## config.mk

```make
export PLATFORM = ihp-sg13g2
export DESIGN_NAME = sha256_stream_core_flat
export DESIGN_NICKNAME = d
export VERILOG_FILES = /design/src/rtl/sha256_stream_core_if.sv /design/src/rtl/sha256_stream_core.sv /design/src/flat_wrapper.sv
export SDC_FILE = /design/constraint.sdc
export NUM_CORES = 2
export LEC_CHECK = 0
export BUFFER_PORTS_ARGS = -buffer_cell sg13g2_buf_1
export CORE_UTILIZATION = 62
export CTS_CLUSTER_SIZE = 4
export DETAILED_ROUTE_END_ITERATION = 10
export PLACE_DENSITY = 0.8
export SKIP_CTS_REPAIR_TIMING = 1
export SYNTH_ARGS = -nofsm -noshare
export SYNTH_HDL_FRONTEND = slang
export SYNTH_SLANG_ARGS = --single-unit
```

## constraint.sdc

```tcl
create_clock -name clk -period 6.7 [get_ports clk]
set_input_delay 1.675 -clock clk [delete_from_list [all_inputs] [get_ports clk]]
set_output_delay 1.675 -clock clk [all_outputs]
set_load 0.005 [all_outputs]
```

## src/rtl/sha256_stream_core_if.sv

```systemverilog
// Block-stream bus between the message padder, the SHA-256 core and the digest consumer.
// Optional macro SHA256_SHA224_MODE_EN adds the sel_224 mode select.
interface sha256_stream_core_if;
    logic         valid_in;
    logic         ready_in;
    logic         first_in;
    logic         last_in;
    logic [511:0] data_in;
    logic [255:0] data_out;
    logic         valid_out;
    logic         busy;
`ifdef SHA256_SHA224_MODE_EN
    logic         sel_224;

    modport master (
        output valid_in, first_in, last_in, data_in, sel_224,
        input  ready_in, data_out, valid_out, busy
    );
    modport slave (
        input  valid_in, first_in, last_in, data_in, sel_224,
        output ready_in, data_out, valid_out, busy
    );
`else
    modport master (
        output valid_in, first_in, last_in, data_in,
        input  ready_in, data_out, valid_out, busy
    );
    modport slave (
        input  valid_in, first_in, last_in, data_in,
        output ready_in, data_out, valid_out, busy
    );
`endif
endinterface

```

## src/rtl/sha256_stream_core.sv

```systemverilog
// Multi-block SHA-256 compression engine with hash chaining across 512-bit blocks.
// ROUNDS_PER_CYCLE (1, 2 or 4) compression rounds are unrolled per clock.
// Optional macro SHA256_SHA224_MODE_EN adds SHA-224 IV selection and truncated output.
module sha256_stream_core #(
    parameter int ROUNDS_PER_CYCLE = 1
) (
    input logic                 clk,
    input logic                 rst,
    sha256_stream_core_if.slave bus
);
    localparam int R = ROUNDS_PER_CYCLE;

    if (!(R == 1 || R == 2 || R == 4)) begin : g_bad_rounds
        $error("sha256_stream_core: ROUNDS_PER_CYCLE must be 1, 2 or 4");
    end

    localparam logic [255:0] IV256 =
        256'h6a09e667_bb67ae85_3c6ef372_a54ff53a_510e527f_9b05688c_1f83d9ab_5be0cd19;
`ifdef SHA256_SHA224_MODE_EN
    localparam logic [255:0] IV224 =
        256'hc1059ed8_367cd507_3070dd17_f70e5939_ffc00b31_68581511_64f98fa7_befa4fa4;
`endif

    localparam logic [31:0] K_ROM [64] = '{
        32'h428a2f98, 32'h71374491, 32'hb5c0fbcf, 32'he9b5dba5,
        32'h3956c25b, 32'h59f111f1, 32'h923f82a4, 32'hab1c5ed5,
        32'hd807aa98, 32'h12835b01, 32'h243185be, 32'h550c7dc3,
        32'h72be5d74, 32'h80deb1fe, 32'h9bdc06a7, 32'hc19bf174,
        32'he49b69c1, 32'hefbe4786, 32'h0fc19dc6, 32'h240ca1cc,
        32'h2de92c6f, 32'h4a7484aa, 32'h5cb0a9dc, 32'h76f988da,
        32'h983e5152, 32'ha831c66d, 32'hb00327c8, 32'hbf597fc7,
        32'hc6e00bf3, 32'hd5a79147, 32'h06ca6351, 32'h14292967,
        32'h27b70a85, 32'h2e1b2138, 32'h4d2c6dfc, 32'h53380d13,
        32'h650a7354, 32'h766a0abb, 32'h81c2c92e, 32'h92722c85,
        32'ha2bfe8a1, 32'ha81a664b, 32'hc24b8b70, 32'hc76c51a3,
        32'hd192e819, 32'hd6990624, 32'hf40e3585, 32'h106aa070,
        32'h19a4c116, 32'h1e376c08, 32'h2748774c, 32'h34b0bcb5,
        32'h391c0cb3, 32'h4ed8aa4a, 32'h5b9cca4f, 32'h682e6ff3,
        32'h748f82ee, 32'h78a5636f, 32'h84c87814, 32'h8cc70208,
        32'h90befffa, 32'ha4506ceb, 32'hbef9a3f7, 32'hc67178f2
    };

    typedef enum logic [1:0] {IDLE, ROUND, UPDATE} state_t;

    function automatic logic [31:0] rotr(input logic [31:0] x, input int n);
        return (x >> n) | (x << (32 - n));
    endfunction

    function automatic logic [31:0] bsig0(input logic [31:0] x);
        return rotr(x, 2) ^ rotr(x, 13) ^ rotr(x, 22);
    endfunction

    function automatic logic [31:0] bsig1(input logic [31:0] x);
        return rotr(x, 6) ^ rotr(x, 11) ^ rotr(x, 25);
    endfunction

    function automatic logic [31:0] ssig0(input logic [31:0] x);
        return rotr(x, 7) ^ rotr(x, 18) ^ (x >> 3);
    endfunction

    function automatic logic [31:0] ssig1(input logic [31:0] x);
        return rotr(x, 17) ^ rotr(x, 19) ^ (x >> 10);
    endfunction

    // One compression round on the packed working state {a,b,c,d,e,f,g,h}.
    function automatic logic [255:0] round_fn(input logic [255:0] s,
                                              input logic [31:0]  k,
                                              input logic [31:0]  w);
        logic [31:0] a, b, c, d, e, f, g, h, t1, t2;
        {a, b, c, d, e, f, g, h} = s;
        t1 = h + bsig1(e) + ((e & f) ^ (~e & g)) + k + w;
        t2 = bsig0(a) + ((a & b) ^ (a & c) ^ (b & c));
        return {t1 + t2, a, b, c, d + t1, e, f, g};
    endfunction

    state_t       state;
    logic [6:0]   cnt_q;
    logic         first_q;
    logic         last_q;
    logic         ready_q;
    logic         busy_q;
    logic         valid_q;
    logic [255:0] dout_q;
    logic [255:0] h_q;
    logic [255:0] work_q;
    logic [31:0]  win_q [16];

    logic         accept;
    logic [31:0]  ext [20];
    logic [31:0]  win_next [16];
    logic [255:0] work_next;
    logic [255:0] base;
    logic [255:0] h_new;
    logic [255:0] iv_acc;
    logic [255:0] iv_msg;
    logic [255:0] digest;

`ifdef SHA256_SHA224_MODE_EN
    logic         mode_q;

    assign iv_acc = bus.sel_224 ? IV224 : IV256;
    assign iv_msg = mode_q ? IV224 : IV256;
    assign digest = mode_q ? {h_new[255:32], 32'h0} : h_new;
`else
    assign iv_acc = IV256;
    assign iv_msg = IV256;
    assign digest = h_new;
`endif

    assign accept        = (state == IDLE) && bus.valid_in;
    assign bus.ready_in  = ready_q;
    assign bus.busy      = busy_q;
    assign bus.valid_out = valid_q;
    assign bus.data_out  = dout_q;

    // Extend the schedule by R words and run R chained rounds for this edge.
    always_comb begin
        for (int i = 0; i < 16; i++) ext[i] = win_q[i];
        for (int i = 16; i < 20; i++) ext[i] = 32'h0;
        for (int j = 0; j < R; j++) begin
            ext[16 + j] = ssig1(ext[14 + j]) + ext[9 + j] + ssig0(ext[1 + j]) + ext[j];
        end
        for (int i = 0; i < 16; i++) win_next[i] = ext[i + R];
        work_next = work_q;
        for (int j = 0; j < R; j++) begin
            work_next = round_fn(work_next, K_ROM[cnt_q[5:0] + 6'(j)], ext[j]);
        end
    end

    // Feed-forward addition of the chaining base into the final working state.
    always_comb begin
        base  = first_q ? iv_msg : h_q;
        h_new = '0;
        for (int i = 0; i < 8; i++) begin
            h_new[255 - 32*i -: 32] = base[255 - 32*i -: 32] + work_q[255 - 32*i -: 32];
        end
    end

    // Datapath: load the block and starting state on accept, advance during rounds.
    always_ff @(posedge clk) begin
        if (accept) begin
            for (int i = 0; i < 16; i++) win_q[i] <= bus.data_in[511 - 32*i -: 32];
            work_q <= bus.first_in ? iv_acc : h_q;
        end else if (state == ROUND) begin
            for (int i = 0; i < 16; i++) win_q[i] <= win_next[i];
            work_q <= work_next;
        end
    end

    // Control FSM with registered handshake outputs, chain and digest registers.
    always_ff @(posedge clk) begin
        if (rst) begin
            state   <= IDLE;
            cnt_q   <= '0;
            first_q <= 1'b0;
            last_q  <= 1'b0;
            ready_q <= 1'b1;
            busy_q  <= 1'b0;
            valid_q <= 1'b0;
            dout_q  <= '0;
            h_q     <= IV256;
`ifdef SHA256_SHA224_MODE_EN
            mode_q  <= 1'b0;
`endif
        end else begin
            valid_q <= 1'b0;
            case (state)
                IDLE: begin
                    if (bus.valid_in) begin
                        first_q <= bus.first_in;
                        last_q  <= bus.last_in;
                        cnt_q   <= '0;
                        ready_q <= 1'b0;
                        busy_q  <= 1'b1;
                        state   <= ROUND;
`ifdef SHA256_SHA224_MODE_EN
                        if (bus.first_in) mode_q <= bus.sel_224;
`endif
                    end
                end
                ROUND: begin
                    cnt_q <= cnt_q + 7'(R);
                    if (cnt_q == 7'(64 - R)) state <= UPDATE;
                end
                UPDATE: begin
                    h_q     <= h_new;
                    ready_q <= 1'b1;
                    busy_q  <= 1'b0;
                    state   <= IDLE;
                    if (last_q) begin
                        dout_q  <= digest;
                        valid_q <= 1'b1;
                    end
                end
                default: begin
                    state   <= IDLE;
                    ready_q <= 1'b1;
                    busy_q  <= 1'b0;
                end
            endcase
        end
    end
endmodule

```

## src/flat_wrapper.sv

```systemverilog
// flat-port wrapper written by rule: the top's interface ports become plain ports
module sha256_stream_core_flat 
#(
    parameter int ROUNDS_PER_CYCLE = 1
)
  (clk, rst, bus_valid_in, bus_first_in, bus_last_in, bus_data_in, bus_ready_in, bus_data_out, bus_valid_out, bus_busy);
  sha256_stream_core_if bus_i ();
  input logic clk;
  input logic rst;
  input wire logic [$bits(bus_i.valid_in)-1:0] bus_valid_in;
  input wire logic [$bits(bus_i.first_in)-1:0] bus_first_in;
  input wire logic [$bits(bus_i.last_in)-1:0] bus_last_in;
  input wire logic [$bits(bus_i.data_in)-1:0] bus_data_in;
  output wire logic [$bits(bus_i.ready_in)-1:0] bus_ready_in;
  output wire logic [$bits(bus_i.data_out)-1:0] bus_data_out;
  output wire logic [$bits(bus_i.valid_out)-1:0] bus_valid_out;
  output wire logic [$bits(bus_i.busy)-1:0] bus_busy;
  assign bus_i.valid_in = bus_valid_in;
  assign bus_i.first_in = bus_first_in;
  assign bus_i.last_in = bus_last_in;
  assign bus_i.data_in = bus_data_in;
  assign bus_ready_in = bus_i.ready_in;
  assign bus_data_out = bus_i.data_out;
  assign bus_valid_out = bus_i.valid_out;
  assign bus_busy = bus_i.busy;
  sha256_stream_core #(.ROUNDS_PER_CYCLE(ROUNDS_PER_CYCLE)) u_core (.clk(clk), .rst(rst), .bus(bus_i));
endmodule
```

==> results.md <==
* initial antenna violation count: 1
* violated checks: fanout limit
* type of the worst min-delay path: reg -> reg
* first-pass GRT wire length: 733000 um
* Tightest Pin Transition: 1.17 ns
* register bit total from synthesis: 1294
* maximum level of the CTS H-tree: 6
* antenna cell count: 0
* synthesis-to-layout area growth: 16.3%
* max-slew violation count: 0
* startpoint class of the critical path: flip-flop
* least setup slack across all paths after layout: 0.0677 ns
* final hold violation count: 0
* Detail Route Metal4 WL: 62700 um
* Std-Cell Rows: 141
* maximum number of pins on one net before global-route repair: 17
* run status: finished with violations
* remaining antenna violation count: 0
* vias: 104000
* CTS clk-pin slew, worst paths: 0.02 ns
* half-perimeter wire length of the detailed placement result: 407000 um
* biggest fanout along the worst timing path: 8
* standard cell core area: 286000 um2
* share of the clock period used by the worst path after layout: 99.0%
* Syn Inst Count: 13700
* Unique masters post-synth: 44
* TritonCTS clock tree: done
* ranking of synthesized cells by area: dfrbpq_1, o21ai_1, xnor2_1
* maximum operating frequency: 151 MHz
* worst-case clock buffer depth: 4
* share of layout cells above drive strength 1: 3.81%
* Critical Setup Path Class: reg -> reg
* layout net count: 16200
* count of yosys warnings during synthesis: 1
* via count of the first global-routing pass: 95500
* top-level port count: 776
* Yosys top cell by area: dfrbpq_1
* predominant post-synthesis flop cell: dfrbpq_1
* Req. time, crit path: 7.03 ns
* DRC violation total after the first TritonRoute iteration: 10300
* number of max-fanout violations in the final report: 1
* WL per Instance: 32.3 um
* CP arrival: 6.96 ns
* count of unresolved DRC violations after routing: 0
* most frequent cells in the layout: buf_1, o21ai_1, nand2_1
* final sum of negative setup slack: 0 ns
* detailed-route vias per instance: 6.64
* critical path endpoint category: flip-flop
* max-slew headroom at the worst pin: 53.2%
* number of port buffers: 775
* wire length on Metal3: 216000 um
* total routed wire length on the Metal2 layer: 222000 um
* area share of the largest cell type after synthesis: 35.6%
* stage delay of the slowest cell on the critical path: 0.26 ns
* total grt overflow: 0
* post-placement setup slack: 0.00258 ns
* die extent in y: 571 um
* Clock Latency Late Sink: 0.47 ns
* total die area: 326000 um2
* number of iterations in the first detailed-routing pass: 5
* Final GP Congestion: 0.678
* number of filler instances in the final layout: 13100
* initial core utilization: 62.4%
* total number of tap cells: 0
* total routing usage reported by global routing: 19.1%
* total wire length: 506000 um
* Avg Synthesized Cell Area: 13.1 um2
* Max-Cap Viols: 0
* number of clock buffers inserted by TritonCTS: 405
* width of the die: 571 um
* most common cell after layout, fill and taps aside: buf_1
* smallest hold slack: 0.282 ns
* post-route minimum period: 6.63 ns
* sequential share of the synthesized area: 35.6%
* Final setup viols: 0
* Critical Path Slowest Stage Cell: a221oi_1
* unrepaired setup endpoints after global routing: true
* Fin Clk Skew: 0.0275 ns
* root buffer cell: buf_16
* number of sinks handled by clock tree synthesis: 1294
* Post-Syn Area: 178000 um2
* setup slack on the worst flop-to-flop path: 0.07 ns
* cell repeated most along the worst path: o21ai_1
critical path: cells and delay by family, from the launching register on:
family          cells  cell delay (ns)
mux                 2             0.36
simple gates       10             1.46
compound gates     19             2.62
xor+xnor            5             0.66
flops               1             0.23
buf+inv             9             1.17
state kept, by name (all words and copies together), names as in the netlist:
| signal | count |
|---|---|
| u_core.state | 2 |
| u_core.bus.data_out | 256 |
| u_core.h_q | 256 |
| u_core.bus.valid_out | 1 |
| u_core.bus.busy | 1 |
| u_core.bus.ready_in | 1 |
| u_core.first_q | 1 |
| u_core.win_q | 512 |
| u_core.last_q | 1 |
| u_core.work_q | 256 |
| u_core.cnt_q | 7 |
routing by layer:
metal	GRT usage, %	share of wire [%]	vias up
Metal4	3.68	12	437
Metal5	0.297	0.96	-
Metal3	29.7	43	7516
Metal2	44.4	44	47100
Metal1	-	-	48900
logic make-up (layout without fill, tap and decap cells):
| logic type | Yosys count | count (layout) | synth area share [%] |
|---|---|---|---|
| and+or+nand+nor | 5122 | 5122 | 24.0 |
| AOI/OAI and AO/OA | 3789 | 3789 | 20.4 |
| buffers and inverters | 2174 | 2880 | 9.55 |
| DFF | 1294 | 1294 | 35.6 |
| xor gates and xnor gates | 1200 | 1200 | 9.77 |
| muxes | 74 | 74 | 0.776 |
| other | 1 | 1294 | 0.00407 |
cell usage after synthesis, types with 3 or more instances:
cell type / count
a21o_1: 170
and3_1: 47
xor2_1: 184
nand3b_1: 136
buf_8: 30
o21ai_1: 1722
inv_2: 6
xnor2_1: 1016
nor2_2: 6
a22oi_1: 191
buf_16: 3
nor3_2: 9
nor4_1: 81
a21oi_1: 1527
buf_2: 324
a21oi_2: 15
or3_1: 48
nor2_1: 1377
nand2b_1: 188
inv_1: 312
dfrbpq_1: 1294
nand4_1: 58
nand3_1: 177
or4_1: 21
and4_1: 8
buf_4: 86
nor2b_1: 179
nand2_2: 3
and3_2: 4
and2_1: 639
nor4_2: 14
a221oi_1: 162
nand2_1: 1552
mux2_1: 72
or2_1: 157
buf_1: 1413
nor3_1: 412
layout make-up:
class                      count  area, um2  area share (%)
clock buffer                 417      18900            9.12
clock inverter                 1       7.26         0.00350
inverter                     318       1750           0.842
multi-input combinational  10200      98000            47.3
sequential                  1294      63400            30.6
tie                         1294       9390            4.53
timing repair buffer        2144      15900            7.64
final timing paths:
kind                                                      end                            from  cells past startpoint
worst max-delay path             u_core.work_q[247]$_DFFE_PP_    u_core.cnt_q[5]$_SDFFE_PP0P_                     45
worst min-delay path            u_core.win_q[0][72]$_DFFE_PP_  u_core.win_q[0][104]$_DFFE_PP_                      2
worst max register to register   u_core.work_q[247]$_DFFE_PP_    u_core.cnt_q[5]$_SDFFE_PP0P_                     45
worst min register to register  u_core.win_q[0][72]$_DFFE_PP_  u_core.win_q[0][104]$_DFFE_PP_                      2
per-stage QoR:
stage	cell area, um2	util, %	cells
final	207000	72.6	15700
after global routing	207000	72.6	15700
after CTS	206000	72.1	15500
after detailed placement	187000	65.5	15100
after global placement	187000	65.5	15100
after floorplan	188000	-	14900
Power is not shown: default switching activity piles up to over one toggle a cycle in this logic, so the estimate is an artifact.
